===== config.mk =====
export PLATFORM = ihp-sg13g2
export DESIGN_NAME = accum_drain_flat
export DESIGN_NICKNAME = d
export VERILOG_FILES = /design/src/rtl/accum_drain_if.sv /design/src/rtl/accum_drain.sv /design/src/flat_wrapper.sv
export SDC_FILE = /design/constraint.sdc
export NUM_CORES = 1
export LEC_CHECK = 0
export BUFFER_PORTS_ARGS = -buffer_cell sg13g2_buf_4
export CORE_MARGIN = 17
export CORE_UTILIZATION = 40
export CTS_BUF_LIST = sg13g2_buf_16
export DETAILED_ROUTE_END_ITERATION = 8
export GPL_ROUTABILITY_DRIVEN = 0
export SYNTH_ARGS = -nofsm -noshare
export SYNTH_HDL_FRONTEND = slang
export SYNTH_SLANG_ARGS = --single-unit
export TNS_END_PERCENT = 5

===== constraint.sdc =====
create_clock -name clock -period 1.3 [get_ports clock]
set_input_delay 0 -clock clock [delete_from_list [all_inputs] [get_ports clock]]
set_output_delay 0 -clock clock [all_outputs]
set_load 0.01 [all_outputs]

===== src/rtl/accum_drain_if.sv =====
// Accumulator-column read port plus the drained-word output stream of accum_drain.
// The master modport is the drain engine; the slave side is accumCol plus the downstream consumer.
interface accum_drain_if #(
  parameter int DATA_W = 8,
  parameter int ADDR_W = 4
);
  logic              io_acc_rd_en;
  logic [ADDR_W-1:0] io_acc_rd_addr;
  logic [DATA_W-1:0] io_acc_rd_data;
  logic              io_acc_clear;
  logic              io_out_valid;
  logic              io_out_ready;
  logic [DATA_W-1:0] io_out_data;
  logic              io_out_last;

  modport master (
    output io_acc_rd_en, io_acc_rd_addr, io_acc_clear,
    output io_out_valid, io_out_data, io_out_last,
    input  io_acc_rd_data, io_out_ready
  );

  modport slave (
    input  io_acc_rd_en, io_acc_rd_addr, io_acc_clear,
    input  io_out_valid, io_out_data, io_out_last,
    output io_acc_rd_data, io_out_ready
  );
endinterface


===== src/rtl/accum_drain.sv =====
// Drain engine for one accumulator column: reads rows 0..count-1 and streams them out on valid/ready.
// After the drain it can pulse the column clear.
module accum_drain #(
  parameter int DATA_W = 8,
  parameter int ADDR_W = 4,
  parameter int DEPTH  = 16
) (
  input  logic              clock,
  input  logic              reset,
  input  logic              io_start,
  input  logic [ADDR_W:0]   io_count,
  input  logic              io_clear_en,
  output logic              io_busy,
  output logic              io_done,
  accum_drain_if.master     bus
);

  typedef enum logic [1:0] {IDLE, READ, FLUSH, CLEAR} state_e;

  localparam logic [ADDR_W:0] DEPTH_C = (ADDR_W+1)'(DEPTH);
  localparam logic [ADDR_W:0] ONE_C   = (ADDR_W+1)'(1);

  state_e            state_q;
  logic [ADDR_W-1:0] addr_q;
  logic [ADDR_W:0]   remaining_q;
  logic              clear_en_q;
  logic [DATA_W-1:0] out_data_q;
  logic              out_valid_q;
  logic              out_last_q;
  logic              done_q;
  logic              clear_q;
  logic              busy_q;

  logic              load_d;
  logic              handshake_d;
  logic [ADDR_W:0]   count_d;

  function automatic logic [ADDR_W:0] clamp_count(input logic [ADDR_W:0] c);
    return (c > DEPTH_C) ? DEPTH_C : c;
  endfunction

  // A row is fetched whenever the output register is free or being emptied this cycle.
  always_comb begin
    count_d     = clamp_count(io_count);
    handshake_d = out_valid_q && bus.io_out_ready;
    load_d      = (state_q == READ) && (!out_valid_q || bus.io_out_ready) &&
                  (remaining_q != '0);
  end

  assign bus.io_acc_rd_en   = load_d;
  assign bus.io_acc_rd_addr = addr_q;
  assign bus.io_acc_clear   = clear_q;
  assign bus.io_out_valid   = out_valid_q;
  assign bus.io_out_data    = out_data_q;
  assign bus.io_out_last    = out_last_q;
  assign io_busy            = busy_q;
  assign io_done            = done_q;

  always_ff @(posedge clock or negedge reset) begin
    if (!reset) begin
      state_q     <= IDLE;
      addr_q      <= '0;
      remaining_q <= '0;
      clear_en_q  <= 1'b0;
      out_data_q  <= '0;
      out_valid_q <= 1'b0;
      out_last_q  <= 1'b0;
      done_q      <= 1'b0;
      clear_q     <= 1'b0;
      busy_q      <= 1'b0;
    end else begin
      done_q  <= 1'b0;
      clear_q <= 1'b0;
      case (state_q)
        IDLE: begin
          if (io_start) begin
            addr_q      <= '0;
            remaining_q <= count_d;
            clear_en_q  <= io_clear_en;
            out_last_q  <= 1'b0;
            if (count_d != '0) begin
              state_q <= READ;
              busy_q  <= 1'b1;
            end else if (io_clear_en) begin
              state_q <= CLEAR;
              busy_q  <= 1'b1;
              clear_q <= 1'b1;
              done_q  <= 1'b1;
            end else begin
              done_q  <= 1'b1;
            end
          end
        end

        READ: begin
          if (load_d) begin
            out_data_q  <= bus.io_acc_rd_data;
            out_valid_q <= 1'b1;
            out_last_q  <= (remaining_q == ONE_C);
            addr_q      <= addr_q + ADDR_W'(1);
            remaining_q <= remaining_q - ONE_C;
            if (remaining_q == ONE_C) begin
              state_q <= FLUSH;
            end
          end else if (handshake_d) begin
            out_valid_q <= 1'b0;
          end
        end

        // Only the final word is outstanding here; its acceptance ends the drain.
        FLUSH: begin
          if (handshake_d && out_last_q) begin
            out_valid_q <= 1'b0;
            out_last_q  <= 1'b0;
            done_q      <= 1'b1;
            if (clear_en_q) begin
              state_q <= CLEAR;
              clear_q <= 1'b1;
            end else begin
              state_q <= IDLE;
              busy_q  <= 1'b0;
            end
          end
        end

        CLEAR: begin
          state_q <= IDLE;
          busy_q  <= 1'b0;
        end

        default: begin
          state_q <= IDLE;
          busy_q  <= 1'b0;
        end
      endcase
    end
  end

endmodule


===== src/flat_wrapper.sv =====
// flat-port wrapper written by rule: the top's interface ports become plain ports
module accum_drain_flat 
#(
  parameter int DATA_W = 8,
  parameter int ADDR_W = 4,
  parameter int DEPTH  = 16
)
  (clock, reset, io_start, io_count, io_clear_en, io_busy, io_done, bus_io_acc_rd_en, bus_io_acc_rd_addr, bus_io_acc_clear, bus_io_out_valid, bus_io_out_data, bus_io_out_last, bus_io_acc_rd_data, bus_io_out_ready);
  accum_drain_if #(.DATA_W(DATA_W), .ADDR_W(ADDR_W)) bus_i ();
  input  logic clock;
  input  logic reset;
  input  logic io_start;
  input  logic [ADDR_W:0] io_count;
  input  logic io_clear_en;
  output logic io_busy;
  output logic io_done;
  output wire logic [$bits(bus_i.io_acc_rd_en)-1:0] bus_io_acc_rd_en;
  output wire logic [$bits(bus_i.io_acc_rd_addr)-1:0] bus_io_acc_rd_addr;
  output wire logic [$bits(bus_i.io_acc_clear)-1:0] bus_io_acc_clear;
  output wire logic [$bits(bus_i.io_out_valid)-1:0] bus_io_out_valid;
  output wire logic [$bits(bus_i.io_out_data)-1:0] bus_io_out_data;
  output wire logic [$bits(bus_i.io_out_last)-1:0] bus_io_out_last;
  input wire logic [$bits(bus_i.io_acc_rd_data)-1:0] bus_io_acc_rd_data;
  input wire logic [$bits(bus_i.io_out_ready)-1:0] bus_io_out_ready;
  assign bus_io_acc_rd_en = bus_i.io_acc_rd_en;
  assign bus_io_acc_rd_addr = bus_i.io_acc_rd_addr;
  assign bus_io_acc_clear = bus_i.io_acc_clear;
  assign bus_io_out_valid = bus_i.io_out_valid;
  assign bus_io_out_data = bus_i.io_out_data;
  assign bus_io_out_last = bus_i.io_out_last;
  assign bus_i.io_acc_rd_data = bus_io_acc_rd_data;
  assign bus_i.io_out_ready = bus_io_out_ready;
  accum_drain #(.DATA_W(DATA_W), .ADDR_W(ADDR_W), .DEPTH(DEPTH)) u_core (.clock(clock), .reset(reset), .io_start(io_start), .io_count(io_count), .io_clear_en(io_clear_en), .io_busy(io_busy), .io_done(io_done), .bus(bus_i));
endmodule

* After elaboration in Yosys (flattened, before gate mapping)
Cells that the tools add are included.
Operators by class: add/sub/neg operators 2, reduce and logical (&&, ||, !) cells 20, order comparisons 1, equal/unequal tests 11, mux-type cells 38
Operators with widths (number):
- $mux 1 | 18
- $mux 5 | 3
- $mux 2 | 7
- $pmux 5 s2 | 1
- $reduce_and 5->1 | 2
- $reduce_bool 5->1 | 2
- $mux 4 | 2
- $ne 2x2->1 const B | 4
- $pmux 2 s4 | 1
- $pmux 4 s2 | 1
- $ne 3x2->1 const B | 2
- $pmux 1 s2 | 3
- $pmux 1 s3 | 2
- $reduce_and 3->1 | 2
- $reduce_bool 3->1 | 2
- $eq 5x1->1 const B | 1
- $gt 5x5->1 const B | 1
- $sub 5x1->5 const B | 1
- $add 4x1->4 const B | 1
- $eq 2x2->1 const B | 2
- $logic_and 1x1->1 | 4
- $reduce_and 2->1 | 2
- $reduce_and 4->1 | 1
- $reduce_bool 2->1 | 2
- 5 further kinds | 5
Storage, ports and cells: input bits 18, word-level logic and storage cells 82, register bits after elaboration 25

* Logic depth before layout (Yosys ltp)
Gate-level depths: netlist of the first run.
word-level depth 6, depth in mapped cells 6, depth with buffers taken out 4

* Worst setup path before layout of the first run
No wires, ideal clock.
path type register to register, from register u_core.state_q[1], to register u_core.out_data_q[0] (netlist: u_core.bus.io_out_data[0]), arrival time 0.872 ns, path slack 0.307 ns, period minus slack after synthesis 0.993 ns, data required time 1.178 ns, path buffers 2, setup time 0.122 ns, cell stages (with the launch flop) 6, path through dfrbpq_1 nand2b_2 a221oi_1 buf_4 buf_8 mux2_1
Between the ends: word-level cells in the longest chain between the ends 4
RTL lines:
- start, declared | line accum_drain.sv:23 | state_e state_q;
- start signal, assigned | line accum_drain.sv:61 | state_q <= IDLE;
- start signal, assigned | line accum_drain.sv:82 | state_q <= READ;
- start signal, assigned | line accum_drain.sv:85 | state_q <= CLEAR;
- $eq 2x1->1 | line accum_drain.sv:46 | load_d = (state_q == READ) && (!out_valid_q || bus.io_out_ready) &&
- $logic_and 1x1->1 (2 in a row) | line accum_drain.sv:46
- named net bus_io_acc_rd_en | line flat_wrapper.sv:17 | output wire logic [$bits(bus_i.io_acc_rd_en)-1:0] bus_io_acc_rd_en;
- $reduce_and 2->1 (no line)
- end signal, assigned | line accum_drain.sv:97 | out_data_q <= bus.io_acc_rd_data;
- end, declared | line accum_drain.sv:27 | logic [DATA_W-1:0] out_data_q;
The timed path passes the listed nets, and every way through them passes these cells. A chain may end at the register's enable or synchronous reset.

* Final worst setup path of the first run
from register u_core.remaining_q[1], to register u_core.out_data_q[4] (netlist: u_core.bus.io_out_data[4])
Between the ends: word-level cells in the longest chain between the ends 3
RTL lines:
- start, declared | line accum_drain.sv:25 | logic [ADDR_W:0] remaining_q;
- start signal, assigned | line accum_drain.sv:78 | remaining_q <= count_d;
- start signal, assigned | line accum_drain.sv:101 | remaining_q <= remaining_q - ONE_C;
- $reduce_bool 5->1 | line accum_drain.sv:47 | (remaining_q != '0);
- $logic_and 1x1->1 | line accum_drain.sv:46
- $reduce_and 2->1 (no line)
Every way passes these cells.

==> impl_results.md, run 1 <==
* Ys Warns at 1
* Endpoints failing setup at 0
* WL/cell at approximately 24 um
* Mapped Nets at between 100 and 150
* Max Cap Violations at 0
* Power after layout at 3.66 mW
* Pwr dens at between 1000 and 1500 mW/mm^2
* Hpwl dp at 3510 um
* Vias at 1058
* Minimum clock period after layout at about 1.1 ns
* Crit path max fanout at 8
* CP bufs+invs at 2
* RSZ-0062 raised after global routing: false
* Status: complete, no violations
* CTS Sinks at 25
* #FFs+latches synth at 25
* CTS tree: built
* Post-Syn Instances at approximately 130
* Max VDD drop at approximately 18000 uV
* Netlist Area Pre-Place at 0.00230 mm^2
* Area Growth Syn to Fin at 34.6%
* Starting density of the core at 42.4%
* Worst skew pair latency at 0.14 ns
* Std-Cell Rows at 19
* Initial drt markers at 79
* Slowest-stage cell, CP: dfrbpq_1
* Share of layout cells above drive strength 1 at between 20% and 30%
* Delay-heaviest family, CP: buffers and inverters
* Largest net degree at the start of global routing at 9
* WHS at between 0.05 and 0.06 ns
* Fin crit share at 85.4%
* Clk slew on worst S/H paths at 0.02 ns
* Horiz. Die Dim at around 110 um
* Leakage Power at 171 nW
* Vias in the first global route at 1161
* Setup Total Neg Slack at 0 ns
* Tap cells at 0
* Grt total ovfl at 0
* Area after DPL at 0.00285 mm^2
* Final nets at 198
* Synth top area cells: dfrbpq_1 53%, mux2_1 6.3%, o21ai_1 5.1%
* Core Util, Final at between 50% and 60%
* Hold Vio Cnt, Final at 0
* TritonCTS Buffers at 5
* CTS Hold Bufs at 0
* Global-route wire length before repair at 7230 um
* CP Class: flop to flop
* Arr. time, crit path at about 1.1 ns
* Share of the synthesized area in the top cell type at between 50% and 60%
* CP endpoint kind: flop
* Clock skew at 0.00240 ns
* Max-fanout violation count at 0
* Critical Path, Cell by Cell: nor4_2, a221oi_1, buf_1, buf_8, mux2_2
* # DRC at 0
* Post-synth top cells: 25 x dfrbpq_1, 13 x inv_1, 13 x o21ai_1
* Slew @ Worst Pin at 0.285 ns
* Die area at 0.0121 mm^2
* Clock buffer depth at 2
* Final ANT Viol Nets at 0
* Cell Count, Final, Fillers Out at about 180
* Initial antenna violation count at 0
* Total track usage at around 5.5%
* Post-route cell area at approximately 0.003 mm^2
* Largest area contributor in the synthesized netlist: dfrbpq_1
* HP Class: input port to flop
* Ys flop type: dfrbpq_1
* Cells after DPL at around 170
* Post-route worst setup slack at 0.189 ns
* Startpoint type of the worst setup path: flop
* CTS H-tree lvls at 2
* Setup bufs post-CTS at 0
* CP max stage delay at 0.23 ns
* Fmax at approximately 0.90 GHz
* Final WL at 4290 um
* Post-CTS Resized at 0
* Clock root cell: buf_16
* Port Buf Inserts at 35
* Mean area per synthesized cell at 17.5 um^2
* Drt pass-1 iters at 4
* Worst slew margin at 88.6%
* Pins over their slew limit at 0
* # IOs at 36
* Register area share after synthesis at roughly 53%
* Fillers at 280
* Die Y at 110 um
* Via density at 5.85
* Worst slack, placed at 0.179 ns
* Core ar. at 0.00541 mm^2
* Critical Path RT at between 1 and 1.5 ns
* Most frequent cell after synthesis: dfrbpq_1
* Diode count at 0
* Yosys cell types at 29
==> registers in the layout, indices dropped and copies added (netlist names) <==
signal                     flops
u_core.bus.io_out_data         8
u_core.remaining_q             5
u_core.bus.io_acc_rd_addr      4
u_core.state_q                 2
u_core.bus.io_acc_clear        1
u_core.bus.io_out_last         1
u_core.bus.io_out_valid        1
u_core.clear_en_q              1
u_core.io_busy                 1
u_core.io_done                 1
==> cells in the final DEF, fill, tap and decap left out, types with 3 or more instances in the layout <==
| cell | netlist | routed |
|---|---|---|
| nor2_1 | 8 | 8 |
| buf_1 | 1 | 9 |
| buf_16 | 0 | 5 |
| buf_4 | 1 | 35 |
| mux2_1 | 8 | 8 |
| a21o_1 | 4 | 4 |
| and2_1 | 3 | 3 |
| nand2_1 | 11 | 11 |
| nand3_1 | 6 | 6 |
| nor4_1 | 3 | 3 |
| nand4_1 | 3 | 3 |
| nor3_1 | 5 | 5 |
| inv_1 | 13 | 16 |
| dfrbpq_1 | 25 | 25 |
| o21ai_1 | 13 | 13 |
| a21oi_1 | 5 | 5 |
| a22oi_1 | 5 | 5 |
==> path summary, 6_finish.rpt <==
kind / endpoint / slack (ns) / cells after the start / start
worst min-delay path: u_core.bus.io_out_data[7] / 0.06 / 2 / bus_io_acc_rd_data[7]
min in group asynchronous: u_core.bus.io_out_data[4] / 0.07 / 1 / reset
worst min register to register: u_core.bus.io_acc_clear / 0.30 / 2 / u_core.clear_en_q
worst max register to register: u_core.bus.io_out_data[4] / 0.19 / 5 / u_core.remaining_q[1]
worst max-delay path: u_core.bus.io_out_data[4] / 0.19 / 5 / u_core.remaining_q[1]
max in group asynchronous: u_core.remaining_q[3] / 0.94 / 2 / reset
==> routing by layer <==
layer	global-route usage (%)	vias up	routed length (um)
Metal1	-	583	-
Metal2	14.3	468	2370
Metal3	8.34	7	1880
Metal4	0	0	36
Metal5	0	-	0
==> area by class of cell <==
| class | instances | area (um^2) | area share, % |
|---|---|---|---|
| clock buffer | 5 | 227 | 7.34 |
| timing repair buffer | 45 | 597 | 19.3 |
| multi-input combinational | 90 | 956 | 30.9 |
| inverter | 13 | 70.8 | 2.29 |
| clock inverter | 3 | 16.3 | 0.528 |
| sequential | 25 | 1220 | 39.6 |
==> where the power goes <==
group          switching [mW]  internal (mW)  total (mW)
registers               0.190           1.51        1.70
clock network           0.229          0.567       0.796
logic                   0.516          0.650        1.17
==> logic make-up (layout without fill, tap and decap cells) <==
group | Yosys count | in the layout | synth area share (%)
AOI/OAI and AO/OA | 29 | 29 | 12.9
DFF | 25 | 25 | 53.3
buffers and inverters | 16 | 66 | 5.06
muxes | 10 | 10 | 8.06
and+or+nand+nor | 51 | 51 | 20.6
No activity file was read; power rests on OpenSTA's default activity.
==> run 2: changes to the inputs <==
==> constraint.sdc (replaced) <==
create_clock -name clock -period 1.1 [get_ports clock]
set_input_delay 0.055 -clock clock [delete_from_list [all_inputs] [get_ports clock]]
set_output_delay 0.055 -clock clock [all_outputs]
set_load 0.01 [all_outputs]
==> run 2 against run 1 <==
Net effect: clock power increased by 18%; via count increased by 6.8%; critical endpoint is now bus_io_acc_rd_en; final area increased by 2.1%; flip-flop and latch count unchanged; routed wire length increased by 11%; non-clock buffer count increased by 7; sequential share of layout area decreased by 0.82 points; core utilization increased by 1.2 points.
==> impl_results.md, run 2 (synthesis gave the netlist of run 1 again) <==
* Final nets at 205
* Worst slew margin at 86.9%
* Startpoint type of the worst setup path: flop
* Max VDD drop at 13400 uV
* Via density at 6.01
* Slew @ Worst Pin at approximately 0.33 ns
* CP Class: flop to output pin
* Grt total ovfl at 0
* Critical Path RT at 1.04 ns
* Share of layout cells above drive strength 1 at between 20 and 30%
* Sw frac at 26.1%
* Setup Total Neg Slack at 0 ns
* Arr. time, crit path at 0.96 ns
* Core ar. at ~0.0054 mm^2
* HP Class: input port to flop
* Initial antenna violation count at 0
* Std-Cell Rows at 19
* Pins over their slew limit at 0
* Endpoints failing setup at 0
* CTS Hold Bufs at 0
* Clock skew at about 0.0016 ns
* TritonCTS Buffers at 5
* Hold Vio Cnt, Final at 0
* CTS Sinks at 25
* Most frequent cells in the layout: 35 x buf_4, 25 x dfrbpq_1, 16 x inv_1
* Vias in the first global route at 1238
* Largest net degree at the start of global routing at 9
* Net switching power at roughly 1.2 mW
* # DRC at 0
* Post-CTS Resized at 0
* Minimum clock period after layout at between 1 and 1.5 ns
* Leakage Power at ~160 nW
* Clock share of power at 21.2%
* Worst skew pair latency at 0.13 ns
* Starting density of the core at 42.4%
* CTS H-tree lvls at 2
* Clock buffer depth at 2
* Status: complete, no violations
* CP endpoint kind: output pin
* Pwr dens at 1400 mW/mm^2
* Max-fanout violation count at 0
* RSZ-0062 raised after global routing: true
* Seq pwr share at 44.3%
* Tap cells at 0
* Die Y at 110 um
* WL/cell at 25.4 um
* Commonest non-fill, non-tap cell in the layout: buf_4
* Die area at 0.0121 mm^2
* Initial drt markers at between 90 and 100
* Final ANT Viol Nets at 0
* Max reg flops at 8
* Final WL at approximately 4800 um
* Drt pass-1 iters at 6
* Vias at 1130
* Area Growth Syn to Fin at 37.4%
* Int Power at around 3.3 mW
* # IOs at 36
* Fmax at 0.981 GHz
* Global-route wire length before repair at approximately 7900 um
* Total track usage at 5.83%
* Clk slew on worst S/H paths at 0.02 ns
* CTS tree: built
* Horiz. Die Dim at 110 um
* Comb power frac at about a third
* Diode count at 0
* Hpwl dp at 3820 um
* Fin crit share at 92.6%
* Clock root cell: buf_16
* Max Cap Violations at 0
* Crit path max fanout at 5
* Port Buf Inserts at 35
* Setup bufs post-CTS at 0
* WHS at 0.113 ns
## run 2: cell types whose count changed in the layout (fill, tap and decap cells not counted), sizes merged
cell  delta
buf      +7
## run 2: worst max-delay path: stages (launching register included)
cell      delay, ns
dfrbpq_1       0.22
nor4_2         0.06
a221oi_1       0.15
buf_2          0.14
buf_1          0.13
buf_4          0.12
## run 2: power groups by stage
stage	sequential, mW	combinational (mW)	clock [mW]
after global placement	1.96	1.48	0
after global routing	2.00	1.68	0.999
after CTS	1.96	1.51	0.954
after detailed placement	1.97	1.51	0
after floorplan	2.01	0.806	0
final	1.96	1.52	0.939
## run 2: worst paths after layout
path                                       start                           end  cells after the start  slack [ns]
max                        u_core.remaining_q[3]              bus_io_acc_rd_en                      5        0.08
max in group asynchronous                  reset                u_core.io_busy                      2        0.70
max reg2reg                u_core.remaining_q[3]     u_core.bus.io_out_data[4]                      5        0.09
min                        bus_io_acc_rd_data[6]     u_core.bus.io_out_data[6]                      2        0.11
min in group asynchronous                  reset  u_core.bus.io_acc_rd_addr[3]                      1        0.12
min reg2reg                       u_core.io_busy                u_core.io_busy                      2        0.29
## run 2: layout make-up
| type | instances | area (um^2) |
|---|---|---|
| Fill cell | 295 | 2260 |
| Sequential cell | 25 | 1220 |
| Multi-Input combinational cell | 90 | 967 |
| Timing Repair Buffer | 52 | 651 |
| Clock buffer | 5 | 227 |
| Inverter | 13 | 70.8 |
| Clock inverter | 3 | 16.3 |
## run 2: layer usage
layer,wire length [um],GRT usage (%),vias up
Metal1,-,-,594
Metal2,2570,15.2,499
Metal4,205,0.597,2
Metal3,2000,8.52,35
Metal5,1,0,-
## run 2: through the flow
step | setup WS (ns) | utilization [%] | cell area (um^2) | total power [mW] | std cells
global route | -0.00271 | 58.3 | 3160 | 4.68 | 188
floorplan | 0.107 | - | 2300 | 2.81 | 131
finish | 0.0810 | 58.3 | 3160 | 4.42 | 188
global placement | 0.0760 | 53.6 | 2900 | 3.44 | 180
detailed placement | 0.0520 | 53.6 | 2900 | 3.48 | 180
CTS | 0.0368 | 58.1 | 3140 | 4.43 | 188
==> run 3: changes to the inputs <==
- GPL_TIMING_DRIVEN: default -> 0
==> run 3 against run 2 <==
Net effect: final area rose by 4.1%; clock skew barely moved; die area stayed put; flip-flop and latch count stayed put; critical path type is now flop to flop.
==> impl_results.md, run 3 (synthesis gave the netlist of run 1 again) <==
* Status: complete, no violations
* Starting density of the core at 42.4%
* Die Y at 110 um
* Hold_sp: bus_io_acc_rd_data[6]
* HP Class: input port to flop
* CP bufs+invs at 3
* Comb power frac at roughly 36%
* Final ANT Viol Nets at 0
* Minimum clock period after layout at 1.05 ns
* Hpwl dp at 3780 um
* Max Cap Violations at 0
* Slew @ Worst Pin at 0.300 ns
* Tap cells at 0
* Pwr dens at 1410 mW/mm^2
* Worst slew margin at between 80% and 90%
* Diode count at 0
* Max VDD drop at 15300 uV
* # IOs at 36
* Std-Cell Rows at 19
* Critical Path RT at 1.12 ns
* Worst reg2reg endpoint: u_core.bus.io_acc_rd_addr[1]
* Clock root cell: buf_16
* Cells after DPL at roughly 180
* Cell Count, Final, Fillers Out at ~190
* Sw frac at 25.8%
* Vias in the first global route at roughly 1.2k
* Leakage Power at 160 nW
* Worst skew pair latency at 0.13 ns
* Fmax at approximately 0.95 GHz
* Via density at roughly 5.8
* Max reg flops at 8
* Delay-heaviest family, CP: buffers and inverters
* Share of layout cells above drive strength 1 at 33.2%
* Largest net degree at the start of global routing at 9
* Worst min-delay path endpoint: u_core.bus.io_out_data[6]
* Most frequent cells in the layout: 36 x buf_4, 18 x dfrbpq_1, 16 x inv_1, 16 x buf_1, 13 x o21ai_1
* RSZ-0062 raised after global routing: true
* Pins over their slew limit at 0
* Final WL at 4730 um
* CP Class: flop to flop
* Int Power at 3.43 mW
* R2R setup slack at 0.05 ns
* CTS tree: built
* Net switching power at 1.19 mW
* CP max stage delay at 0.19 ns
* Core ar. at roughly 0.0054 mm^2
* Fin crit share at between 90 and 100%
* CTS H-tree lvls at 2
* Clock buffer depth at 2
* Area Growth Syn to Fin at 43.0%
* Drt pass-1 iters at 4
* Die area at between 0.01 and 0.015 mm^2
* WL/cell at 24.5 um
* Final nets at 210
* Hold Crit Depth at 2
* Hold Vio Cnt, Final at 0
* Slowest-stage cell, CP: dfrbpq_2
* Total track usage at 5.80%
* Commonest non-fill, non-tap cell in the layout: buf_4
* TritonCTS Buffers at 5
* Horiz. Die Dim at ~110 um
* Seq pwr share at 43.6%
* R2r worst-path depth at 7
* Clock share of power at 20.3%
* CTS Hold Bufs at 0
* Global-route wire length before repair at 7660 um
* FF-to-FF Start: u_core.remaining_q[2]
* Grt total ovfl at 0
* CP endpoint kind: flop
* Clock skew at 0.00148 ns
* Clk slew on worst S/H paths at 0.02 ns
* Arr. time, crit path at around 1.1 ns
* Vias at 1124
* Port Buf Inserts at 35
* Initial antenna violation count at 0
* CTS Sinks at 25
* # DRC at 0
* Max-fanout violation count at 0
* Endpoints failing setup at 0
* Startpoint type of the worst setup path: flop
* Initial drt markers at 81
* Critical Path, Cell by Cell: nor4_2, a221oi_1, buf_4, buf_16, buf_2, nand2_2, mux2_1
* Setup Total Neg Slack at 0 ns
* Crit path max fanout at 6
run 3: cell types whose count changed in the layout (fill, tap and decap cells not counted), sizes merged:
cell	change
buf	+5
run 3: power groups by stage:
stage	clock network, mW	logic [mW]	registers [mW]
after floorplan	0	0.806	2.01
after global placement	0	1.35	2.00
after detailed placement	0	1.42	2.01
after CTS	0.952	1.64	2.01
after global routing	0.988	1.83	2.06
final	0.938	1.67	2.02
run 3: final cells by class:
cell class,instances,area (um^2)
buffer,2,21.8
clock buffer,5,227
clock inverter,3,16.3
fill,286,2130
inverter,13,70.8
multi-input combinational,90,978
sequential,25,1240
timing repair buffer,55,735
run 3: through the flow:
step / util (%) / hold WS, ns / cell area (um^2) / total power [mW] / setup slack [ns]
after global routing: 60.7 / 0.106 / 3290 / 4.88 / -0.0286
after global placement: 51.8 / 0.238 / 2810 / 3.36 / -0.0467
final: 60.7 / 0.112 / 3290 / 4.62 / 0.0512
after floorplan: - / 0.152 / 2300 / 2.81 / 0.107
after detailed placement: 53.0 / 0.251 / 2870 / 3.44 / -0.476
after CTS: 60.1 / 0.102 / 3250 / 4.60 / 0.0171
run 3: worst register-to-register path, stage delays in order, from the launching register on:
cell	delay [ns]
dfrbpq_2	0.19
nor4_2	0.17
a221oi_1	0.11
buf_4	0.11
buf_16	0.08
buf_2	0.08
nand2_2	0.04
mux2_1	0.16
run 3: timing repair:
item | CTS | global route
pin swaps | 3 | 4
setup buffers | 10 | 1
resized for setup | 15 | 6
cloned | 0 | 0
endpoints found under the setup margin | 16 | 8
endpoints found under the hold margin | 0 | 0
run 3: how the worst max path moves through the flow:
stage | end | depth (start not counted) | start | slack [ns]
6_report | u_core.bus.io_acc_rd_addr[1] | 7 | u_core.remaining_q[2] | 0.05
3_3_place_gp | u_core.bus.io_out_data[5] | 5 | u_core.state_q[1] | -0.05
3_5_place_dp | u_core.bus.io_out_data[1] | 7 | u_core.state_q[1] | -0.48
5_1_grt | u_core.bus.io_acc_rd_addr[0] | 6 | u_core.remaining_q[2] | -0.03
2_1_floorplan | u_core.bus.io_out_data[0] | 5 | u_core.state_q[1] | 0.11
4_1_cts | u_core.bus.io_acc_rd_addr[1] | 7 | u_core.remaining_q[0] | 0.02
run 3: routing by layer:
metal | track usage [%] | routed length [um] | up-vias
Metal2 | 15.4 | 2680 | 496
Metal4 | 0.239 | 84 | 0
Metal1 | - | - | 607
Metal3 | 8.49 | 1960 | 21
Metal5 | 0 | 0 | -
